$ cat src/rtl/cpu_pkg.sv
// cpu_pkg: opcodes, bubble word and fetch states shared by the 16-bit core
package cpu_pkg;
  localparam logic [3:0] OP_LW = 4'h8;
  localparam logic [3:0] OP_SW = 4'h9;
  localparam logic [3:0] OP_LHB = 4'hA;
  localparam logic [3:0] OP_LLB = 4'hB;
  localparam logic [3:0] OP_HLT = 4'hF;
  localparam logic [15:0] NOP_INSTR = 16'h0000;
  typedef enum logic [1:0] {RUN = 2'd0, HLT_SEEN = 2'd1, HALTED = 2'd2} fetch_state_e;
endpackage

$ cat src/rtl/if_fetch_stage_pc_reg.sv
// pc_reg: enabled register with asynchronous active-low reset to RST_VAL
module pc_reg #(
  parameter int W = 16,
  parameter logic [W-1:0] RST_VAL = '0
) (
  input  logic         clk,
  input  logic         rst,
  input  logic         en,
  input  logic [W-1:0] d,
  output logic [W-1:0] q
);
  always_ff @(posedge clk or negedge rst)
    if (!rst) q <= RST_VAL;
    else if (en) q <= d;
endmodule

$ cat src/rtl/if_fetch_stage.sv
// if_fetch_stage: PC, instruction fetch and IF/ID register with stall, redirect and halt
module if_fetch_stage
  import cpu_pkg::*;
#(
  parameter int PC_W = 16,
  parameter int INSTR_W = 16,
  parameter logic [PC_W-1:0] RESET_PC = 16'h0000,
  parameter logic [INSTR_W-1:0] NOP_INSTR = cpu_pkg::NOP_INSTR
) (
  input  logic               clk,
  input  logic               rst,
  input  logic               stall,
  input  logic               hlt,
  input  logic               branch_taken,
  input  logic [PC_W-1:0]    branch_target,
  output logic [PC_W-1:0]    imem_addr,
  input  logic [INSTR_W-1:0] imem_data,
  output logic [INSTR_W-1:0] if_id_instr,
  output logic [PC_W-1:0]    if_id_pc_plus2,
  output logic               if_id_valid,
  output logic               halted
);
  localparam int IFID_W = INSTR_W + PC_W + 1;
  fetch_state_e state, state_n;
  logic [PC_W-1:0] pc, pc_d, pc_plus2;
  logic pc_en, ifid_en, is_hlt;
  logic [IFID_W-1:0] ifid_d, ifid_q;
  assign pc_plus2 = pc + PC_W'(2);
  assign is_hlt = imem_data[INSTR_W-1 -: 4] == OP_HLT;
  assign imem_addr = pc;
  assign {if_id_instr, if_id_pc_plus2, if_id_valid} = ifid_q;
  assign halted = state == HALTED;
  pc_reg #(.W(PC_W), .RST_VAL(RESET_PC)) u_pc (
    .clk(clk), .rst(rst), .en(pc_en), .d(pc_d), .q(pc)
  );
  pc_reg #(.W(IFID_W), .RST_VAL({NOP_INSTR, {PC_W{1'b0}}, 1'b0})) u_if_id (
    .clk(clk), .rst(rst), .en(ifid_en), .d(ifid_d), .q(ifid_q)
  );
  always_ff @(posedge clk or negedge rst)
    if (!rst) state <= RUN;
    else state <= state_n;
  // hlt outranks everything; a fetched HLT freezes PC until a redirect or the halt arrives
  always_comb begin
    state_n = state;
    pc_en = 1'b0;
    pc_d = branch_target;
    ifid_en = 1'b0;
    ifid_d = {NOP_INSTR, if_id_pc_plus2, 1'b0};
    if (hlt || state == HALTED) begin
      state_n = HALTED;
      ifid_en = 1'b1;
    end else if (!stall) begin
      ifid_en = 1'b1;
      if (branch_taken) begin
        pc_en = 1'b1;
        state_n = RUN;
      end else if (state == RUN) begin
        ifid_d = {imem_data, pc_plus2, 1'b1};
        pc_en = !is_hlt;
        pc_d = pc_plus2;
        state_n = is_hlt ? HLT_SEEN : RUN;
      end
    end
  end
endmodule

$ cat config.mk
export PLATFORM = ihp-sg13g2
export DESIGN_NAME = if_fetch_stage
export DESIGN_NICKNAME = d
export VERILOG_FILES = /design/src/rtl/cpu_pkg.sv /design/src/rtl/if_fetch_stage_pc_reg.sv /design/src/rtl/if_fetch_stage.sv
export SDC_FILE = /design/constraint.sdc
export NUM_CORES = 1
export LEC_CHECK = 0
export BUFFER_PORTS_ARGS = -buffer_cell sg13g2_buf_1
export CAP_MARGIN = 20
export CORE_MARGIN = 17
export CORE_UTILIZATION = 43
export DETAILED_ROUTE_END_ITERATION = 8
export MAX_ROUTING_LAYER = Metal4
export PLACE_DENSITY = 0.71
export SYNTH_ARGS = -nofsm -noshare
export SYNTH_HDL_FRONTEND = slang
export SYNTH_HIERARCHICAL = 1
export SYNTH_SLANG_ARGS = --single-unit
$ cat constraint.sdc
create_clock -name clk -period 0.99 [get_ports clk]
set_input_delay 0.0495 -clock clk [delete_from_list [all_inputs] [get_ports clk]]
set_output_delay 0.0495 -clock clk [all_outputs]
set_load 0.03 [all_outputs]
After elaboration in Yosys (flattened, before gate mapping)
Cells that the tools add are included.
{"block": "op_classes", "n_bitwise": 3, "reduce_logical": 6, "add_sub_neg": 1, "muxes": 19, "eq_ne": 3}
{"cell": "2-to-1 mux 33 bit", "n": 4}
{"cell": "2-to-1 mux 16 bit", "n": 4}
{"cell": "adder 16 x 2 -> 16 bit (second input constant)", "n": 1}
{"cell": "2-to-1 mux 2 bit", "n": 4}
{"cell": "2-to-1 mux 1 bit", "n": 7}
{"cell": "AND reduction 5 bit", "n": 1}
{"cell": "equality test 4 bit (second input constant)", "n": 1}
{"cell": "NOT 1 bit", "n": 3}
{"cell": "nonzero test 3 bit", "n": 1}
{"cell": "equality test 2 bit (second input constant)", "n": 1}
{"cell": "zero test 2 bit", "n": 1}
{"cell": "!= test 2 x 1 -> 1 bit (second input constant)", "n": 1}
{"cell": "AND reduction 2 bit", "n": 1}
{"cell": "zero test 1 bit", "n": 1}
{"cell": "logical OR 1 bit", "n": 1}
{"block": "totals", "out_inout_bits": 50, "register_bits": 51, "wordCells": 36}

Depth between registers and ports, before layout
Gate-level depths: netlist of the first run.
{"block": "logic_depth", "word_depth": 6, "depth_mapped": 7, "ltp_nobuf": 5}

By module
Netlist of the first run, hierarchy kept.
{"mod": "pc_reg (u_if_id)", "cells_per_inst": 70, "instances": 1, "seq_area_each_um2": 1616.6, "area_per_inst_um2": 2402.3}
{"mod": "if_fetch_stage", "cells_per_inst": 129, "instances": 1, "seq_area_each_um2": 98.0, "area_per_inst_um2": 1453.3}
{"mod": "pc_reg (u_pc)", "cells_per_inst": 34, "instances": 1, "seq_area_each_um2": 783.8, "area_per_inst_um2": 1175.7}

Worst setup path before layout of the first run
Ideal clock, no wire load.
{"block": "synth_timing", "path_kind": "reg2reg", "start": "reg u_pc.q[1]", "end": "reg u_pc.q[13]", "path_slack_ns": -0.228, "required_time_ns": 0.866, "synth_period_minus_slack_ns": 1.218, "stages_incl_launch_ff": 7, "arrival_ns": 1.094, "setup_time_ns": 0.124, "cell_sequence": "dfrbpq_1 > nand4_1 > buf_4 > nor4_1 > xor2_1 > mux2_1 > mux2_2"}
{"block": "synth_between", "elab_chain_len": 5}
{"item": "start, declared", "line": "if_fetch_stage_pc_reg.sv:10", "source": "output logic [W-1:0] q"}
{"item": "start signal, assigned", "line": "if_fetch_stage_pc_reg.sv:13", "source": "if (!rst) q <= RST_VAL;"}
{"item": "start signal, assigned", "line": "if_fetch_stage_pc_reg.sv:14", "source": "else if (en) q <= d;"}
{"item": "adder 16 x 2 -> 16 bit", "line": "if_fetch_stage.sv:28", "source": "assign pc_plus2 = pc + PC_W'(2);"}
{"item": "2-to-1 mux 16 bit", "line": "if_fetch_stage.sv:57", "source": "end else if (state == RUN) begin"}
{"item": "2-to-1 mux 16 bit", "line": "if_fetch_stage.sv:54", "source": "if (branch_taken) begin"}
{"item": "2-to-1 mux 16 bit", "line": "if_fetch_stage.sv:52", "source": "end else if (!stall) begin"}
{"item": "2-to-1 mux 16 bit", "line": "if_fetch_stage.sv:49", "source": "if (hlt || state == HALTED) begin"}
{"item": "named net pc_d[13]", "line": "if_fetch_stage.sv:25", "source": "logic [PC_W-1:0] pc, pc_d, pc_plus2;"}
The timed path passes the listed nets, and every way through them passes these cells.
A chain may end at the register's enable or synchronous reset.

Final worst setup path of the first run
{"block": "layout_timing", "start": "reg state[1]", "end": "reg u_pc.q[6]"}
{"block": "layout_between", "elab_chain_len": 5, "word_cells_on_any_way": 11}
{"item": "start, declared", "line": "if_fetch_stage.sv:24", "source": "fetch_state_e state, state_n;"}
{"item": "start signal, assigned", "line": "if_fetch_stage.sv:41", "source": "else state <= state_n;"}
{"item": "zero test 2 bit", "line": "if_fetch_stage.sv:57"}
{"item": "2-to-1 mux 16 bit", "line": "if_fetch_stage.sv:57"}
{"item": "2-to-1 mux 16 bit", "line": "if_fetch_stage.sv:54"}
{"item": "2-to-1 mux 16 bit", "line": "if_fetch_stage.sv:52"}
{"item": "2-to-1 mux 16 bit *", "line": "if_fetch_stage.sv:49"}
{"item": "named net pc_d[6]", "line": "if_fetch_stage.sv:25"}
Mark *: on every way through the listed nets, which the timed path passes. The rest lies on a longest branch.

==> impl_results.md, run 1 <==
- Status: complete, but fails checks
- Failing checks: setup timing
- Max-fanout violation count: 0
- Largest net degree at the start of global routing: 9
- Number of buffers created by CTS: 9
- Die ar.: ~0.02 mm2
- Die Span X: roughly 140 um
- DR iter-0 viols: 80
- Filler-free cell count of the finished design: approximately 400
- Max frequency: 872 MHz
- # IOs: 87
- DRT antenna net count: 0
- CP max stage delay: 250 ps
- Cells along the critical path: or2_1, or4_1, buf_8, buf_16, a21oi_2, a21oi_2, mux2_1
- Seq cells post-synth: 51
- N_taps: 0
- CTS sink cnt: about 50
- Cell mode on critical path: a21oi_2
- Syn Nets: 270
- Period utilisation layout: 1.16
- Pre-CTS setup slack: -140 ps
- DR DRC count: 0
- Worst setup EP type: flop
- CTS Buffer Depth: 2
- # rows: 28
- Initial antenna violation count: 0
- Setup ws final: -156 ps
- Root Driver: buf_4
- Post-Syn Area per Cell: about 22 um2
- Reg-to-reg slack, setup: -160 ps
- Drt pass-1 iters: 4
- Synth unique cells: 25
- Mapped Area: just over 0.005 mm2
- Port-buffer cells: 86
- Worst hold start: imem_data[3]
- Hold Path Class: primary input to flop
- Share of layout cells above drive strength 1: 0.239
- Final Setup Violations: 50
- Sequential share of the synthesized area: 0.497
- P&R area growth vs syn: 33.0%
- Nets: 433
- Core area: 0.0114 mm2
- Starting Density: 0.442
- Via count: about 2200
- CTS Hold Bufs: 0
- CP Data Required Time: 1100 ps
- Max Cap Viol: 0
- Most frequent cells in the layout: buf_1 (131), mux2_1 (56), dfrbpq_1 (40)
- CP max-delay cell: or4_1
- Gr ovfl total: 0
- Setup repair after global routing missed its margin: true
- First-pass GRT wire length: 15500 um
- Skew final: 6.36 ps
- Placed insts: 372
- Peak supply drop: 0.00710 V
- Max FO, Critical Path: 7
- Critical Path Source: state[1]
- WP data arrival: around 1300 ps
- Max Slew Vio Count: 0
- H-tree depth: 3
- Core Util, Final: 0.588
- Number of antenna diodes: 0
- Final Hold Fails: 0
- Final worst path period need: 1150 ps
- PwrDens: ~650 mW/mm2
- Commonest non-fill, non-tap cell in the layout: buf_1
- Post-DP HPWL: 7990 um
- Vias in the first global route: approximately 2400
- Total Routing Usage GR: 0.0970
- Mapped Cells: between 200 and 250
- Slew HR: 0.904
- Reg-to-Reg Start: state[1]
- Clock transition at the registers of the reported paths: around 50 ps
- CP Class: flop to flop
- Placer Congestion: between 0.6 and 0.7
- Least-Margin Pin Slew: 240 ps
- Die H: 142 um
- Vias per inst: 5.43
- Setup TNS: -6140 ps
- TritonCTS clock tree: done
- Clock Latency Late Sink: 230 ps
- Drt wl/cell: around 26 um
- FF-to-FF path depth: 7
- WL final: ~10000 um
- Leak: between 300 and 400 nW
- Crit start category: flop
- Hold path cells: 3
- Yosys Warn Count: 5
[worst max-delay path: cells and delay by family (launching register included)]
family | cells | cell delay, ps
flops | 1 | 190
compound gates | 2 | 120
mux | 1 | 120
buf+inv | 2 | 220
simple gates | 2 | 370
[layer usage]
| layer | track usage | wire length (um) |
|---|---|---|
| Metal4 | 0.00556 | 259 |
| Metal2 | 0.168 | 5370 |
| Metal3 | 0.112 | 4660 |
| Metal5 | - | 0 |
[final timing paths]
path,to
min in group asynchronous,u_if_id/q[9]
worst max-delay path,u_pc/q[6]
worst min-delay path,u_if_id/q[20]
worst min register to register,u_if_id/q[20]
max in group asynchronous,u_if_id/q[23]
worst max register to register,u_pc/q[6]
[Yosys cell counts]
library cell  number  area (um2)
mux2_1            56        1020
a21o_1             4        50.8
mux2_2             9         180
and4_1             2        29.0
nand2b_1           1        9.07
or4_1              1        14.5
nor4_1             5        54.4
nand4_1            4        43.5
buf_4              4        58.1
xor2_1             5        72.6
inv_1             16        87.1
or2_1              1        9.07
dfrbpq_1          51        2500
xnor2_1            4        58.1
buf_8              1        23.6
nand3_1            6        54.4
a21oi_1           20         181
and2_1            17         154
nor2_1             4        29.0
buf_16             6         272
nand2_1            6        43.5
inv_4              1        10.9
o21ai_1            4        36.3
nor2b_1            2        18.1
buf_2              3        27.2
[logic make-up (layout without fill, tap and decap cells)]
family                 count (synthesis)  after routing  synth area share
flip-flops                            51             51             0.497
AND/OR/NAND/NOR                       49             49            0.0912
XOR/XNOR                               9              9            0.0260
buffers and inverters                 31            199            0.0952
AO/OA/AOI/OAI                         28             28            0.0534
multiplexers                          65             65             0.238
[flip-flops by register name, summed over array words and instances (netlist names)]
name / count
u_if_id/q: 33
u_pc/q: 16
state: 2
[where the power goes]
| part | internal (mW) | switching, mW |
|---|---|---|
| Clock | 0.373 | 0.449 |
| Sequential | 2.94 | 0.0606 |
| Combinational | 0.222 | 0.317 |
| Total | 3.53 | 0.827 |
[cell type report]
cell class / count / area, um2
Fill cell: 596 / 4690
Sequential cell: 51 / 2520
Multi-Input combinational cell: 151 / 2230
Timing Repair Buffer: 166 / 1680
Clock buffer: 11 / 145
Inverter: 17 / 98.0
Clock inverter: 5 / 27.2
[repair_timing]
| item | in CTS | in global routing |
|---|---|---|
| setup endpoints to repair | 49 | 50 |
| resized for setup | 17 | 22 |
| pin swaps | 7 | 18 |
| setup buffers | 9 | 8 |
[through the flow]
stage / hold WS [ps] / area, um2 / total power [mW]
3_5_place_dp: 304 / 6180 / 3.55
4_1_cts: 48.4 / 6540 / 4.38
3_3_place_gp: 303 / 6180 / 3.54
5_1_grt: 31.6 / 6690 / 4.52
2_1_floorplan: 147 / 5110 / 3.32
6_report: 64.7 / 6690 / 4.36
Power figures use the tool's default switching activity.
==> run 2: changes to the inputs <==
- ABC_AREA: unset -> 1
- PLACE_DENSITY: 0.71 -> 0.7
==> run 2 against run 1 <==
  * The flow still finishes with violations (setup timing)
  * Critical path type unchanged
  * Critical endpoint is now u_if_id/q[16]
  * Global-route usage up 0.28 points
  * Sequential power about the same
  * First-iteration DRC count increased by 48%
  * Critical path depth grew 6
  * Register-to-register slack lost 270 ps
  * Die area up 8.9%
  * Synthesized cell count up 63%
  * Clock-buffer cell count unchanged
==> impl_results.md, run 2 <==
- Peak supply drop: 0.0110 V (was 0.00710 V)
- CTS sink cnt: 51 (unchanged)
- Biggest register: u_if_id/q (unchanged)
- Pint: 3.54 mW (was 3.53 mW)
- Yosys Warn Count: 5 (unchanged)
- Skew final: 7.93 ps (was 6.36 ps)
- P&R area growth vs syn: 33.8% (was 33.0%)
- Nets: 588 (was 433)
- N_taps: 0 (unchanged)
- Initial antenna violation count: 0 (unchanged)
- Drt pass-1 iters: 4 (unchanged)
- DR DRC count: 0 (unchanged)
- Mapped Area: 0.00563 mm2 (was 0.00503 mm2)
- Die ar.: 0.0220 mm2 (was 0.0202 mm2)
- Clock Latency Late Sink: 230 ps (about the same)
- WL final: 11500 um (was 10300 um)
- Largest registers: u_if_id/q (33), u_pc/q (16), state (2) (unchanged)
- Mapped Cells: 379 (was 233)
- Core Util, Final: 0.604 (was 0.588)
- Hold WS: 31.8 ps (was 64.7 ps)
- PwrDens: 594 mW/mm2 (was 651 mW/mm2)
- Max FO, Critical Path: 3 (was 7)
- Placer Congestion: 0.606 (was 0.670)
- Total Routing Usage GR: 0.0998 (was 0.0970)
- Vias in the first global route: 2886 (was 2399)
- Die Span X: 148 um (was 142 um)
- Starting Density: 0.451 (was 0.442)
- Crit start category: flop (unchanged)
- Via count: 2768 (was 2177)
- Predominant post-synthesis flop cell: dfrbpq_1 (unchanged)
- CTS Buffer Depth: 2 (unchanged)
- Core area: 0.0125 mm2 (was 0.0114 mm2)
- WP data arrival: 1530 ps (was 1260 ps)
- Root Driver: buf_4 (unchanged)
- Synth top area share: 0.444 (was 0.497)
- Setup ws final: -427 ps (was -156 ps)
- FF-to-FF path depth: 13 (was 7)
- Vias per inst: 4.98 (was 5.43)
- DRT antenna net count: 0 (unchanged)
- Critical Path Source: u_pc/q[2] (was state[1])
- Largest cells by area after synthesis: dfrbpq_1 (44%), nand2_2 (16%), nand2_1 (11%) (was dfrbpq_1 (50%), mux2_1 (20%), buf_16 (5.4%))
- TritonCTS clock tree: done (unchanged)
- Clock transition at the registers of the reported paths: 50 ps (about the same)
- First-pass GRT wire length: 18100 um (was 15500 um)
- NetSw: 929 uW (was 827 uW)
- Max-fanout violation count: 0 (unchanged)
- Die H: 148 um (was 142 um)
- Max reg flops: 33 (unchanged)
- Setup repair after global routing missed its margin: true (unchanged)
- Final Hold Fails: 0 (unchanged)
- Synth unique cells: 20 (was 25)
- Number of antenna diodes: 0 (unchanged)
- Leak: 363 nW (was 342 nW)
- Synth area leader: dfrbpq_1 (unchanged)
- Hold path cells: 4 (was 3)
- Port-buffer cells: 86 (unchanged)
- Reg-to-Reg Start: u_pc/q[2] (was state[1])
- DR iter-0 viols: 118 (was 80)
- Share of layout cells above drive strength 1: 0.351 (was 0.239)
- Final Setup Violations: 48 (was 50)
- Max Slew Vio Count: 0 (unchanged)
- Most frequent cells in the layout: buf_1 (141), nand2_2 (107), nand2_1 (59) (was buf_1 (131), mux2_1 (56), dfrbpq_1 (40))
- CP Data Required Time: 1110 ps (was 1100 ps)
- Share of power burned in registers: 0.675 (was 0.688)
- Max Cap Viol: 0 (unchanged)
- Synth cell count leaders: nand2_2 (84), nand2_1 (82), inv_1 (53) (was mux2_1 (56), dfrbpq_1 (51), a21oi_1 (20))
- Drt wl/cell: 20.7 um (was 25.7 um)
- # IOs: 87 (unchanged)
- H-tree depth: 3 (unchanged)
- Gr ovfl total: 0 (unchanged)
- Least-Margin Pin Slew: 240 ps (about the same)
- Hold Path Class: primary input to flop (unchanged)
- Setup TNS: -8210 ps (was -6140 ps)
- Commonest non-fill, non-tap cell in the layout: buf_1 (unchanged)
- Worst setup EP type: flop (unchanged)
- Period utilisation layout: 1.43 (was 1.16)
- Final worst path period need: 1420 ps (was 1150 ps)
- Clk pwr share: 0.192 (was 0.189)
- Slew HR: 0.904 (about the same)
- Post-Syn Area per Cell: 14.8 um2 (was 21.6 um2)
- Max frequency: 706 MHz (was 872 MHz)
- Failing checks: setup timing (unchanged)
- Pre-CTS setup slack: -388 ps (was -140 ps)
- CP Class: flop to flop (unchanged)
- Number of buffers created by CTS: 9 (unchanged)
- Net Sw Frac: 0.208 (was 0.190)
- Post-DP HPWL: 9150 um (was 7990 um)
- Most frequent cell after synthesis: nand2_2 (was mux2_1)
- Status: complete, but fails checks (unchanged)
- Sequential share of the synthesized area: 0.444 (was 0.497)
- Combinational cell fraction of total power: 0.133 (was 0.124)
- # rows: 29 (was 28)
- Syn Nets: 416 (was 270)
- Worst hold start: imem_data[8] (was imem_data[3])
- Largest net degree at the start of global routing: 9 (unchanged)
- Seq cells post-synth: 51 (unchanged)
run 2: critical path, cell delays in order, from the launching register on:
cell,delay [ps]
dfrbpq_2,200
nand2_2,60
nor3_2,100
nand4_1,160
nor3_2,120
nand3_1,100
buf_4,100
nor3_2,100
nand2_2,70
nand2_2,30
nand3_1,90
nand2_1,60
nand2_1,70
nand2_2,40
run 2: kinds of logic after synthesis:
family,after synthesis,share of synthesized area
simple gates,220,0.357
buf+inv,72,0.141
flops,51,0.444
compound gates,36,0.0584
run 2: final timing paths:
path | end | slack [ps]
worst max-delay path | u_if_id/q[16] | -430
worst min-delay path | u_if_id/q[25] | 30
worst max register to register | u_if_id/q[16] | -430
worst min register to register | u_if_id/q[21] | 290
max in group asynchronous | u_pc/q[2] | 550
min in group asynchronous | u_if_id/q[6] | 120
run 2: layout make-up:
type	count	area [um2]
clock buffers	11	145
clock inverters	5	27.2
fillers	682	4940
inverters	55	386
multi-input cells	256	2500
flip-flops and latches	51	2510
repair buffers	178	1960
run 2: power by group through the flow:
stage,sequential [mW],clock (mW),combinational [mW]
floorplan,3.20,0,0.212
global placement,3.05,0,0.585
detailed placement,3.06,0,0.597
CTS,3.02,0.889,0.600
global route,3.03,0.970,0.651
finish,3.02,0.858,0.594
run 2: layer usage:
| metal | vias up | global-route usage | wire (um) |
|---|---|---|---|
| Metal5 | - | - | 0 |
| Metal4 | 0 | 0 | 77 |
| Metal2 | 1205 | 0.189 | 6780 |
| Metal3 | 20 | 0.108 | 4670 |
| Metal1 | 1543 | - | - |
run 2: per-stage QoR:
step / power, mW / cells / instance area (um2)
after floorplan: 3.41 / 379 / 5860
after global placement: 3.64 / 527 / 6830
after detailed placement: 3.65 / 527 / 6830
after CTS: 4.51 / 552 / 7340
after global routing: 4.65 / 556 / 7530
final: 4.47 / 556 / 7530
run 2: timing repair:
| item | in CTS | in global routing |
|---|---|---|
| pin swaps | 28 | 24 |
| setup buffers | 10 | 10 |
| hold buffers | 0 | 0 |
| resized for setup | 33 | 36 |
| endpoints found under the setup margin | 49 | 49 |
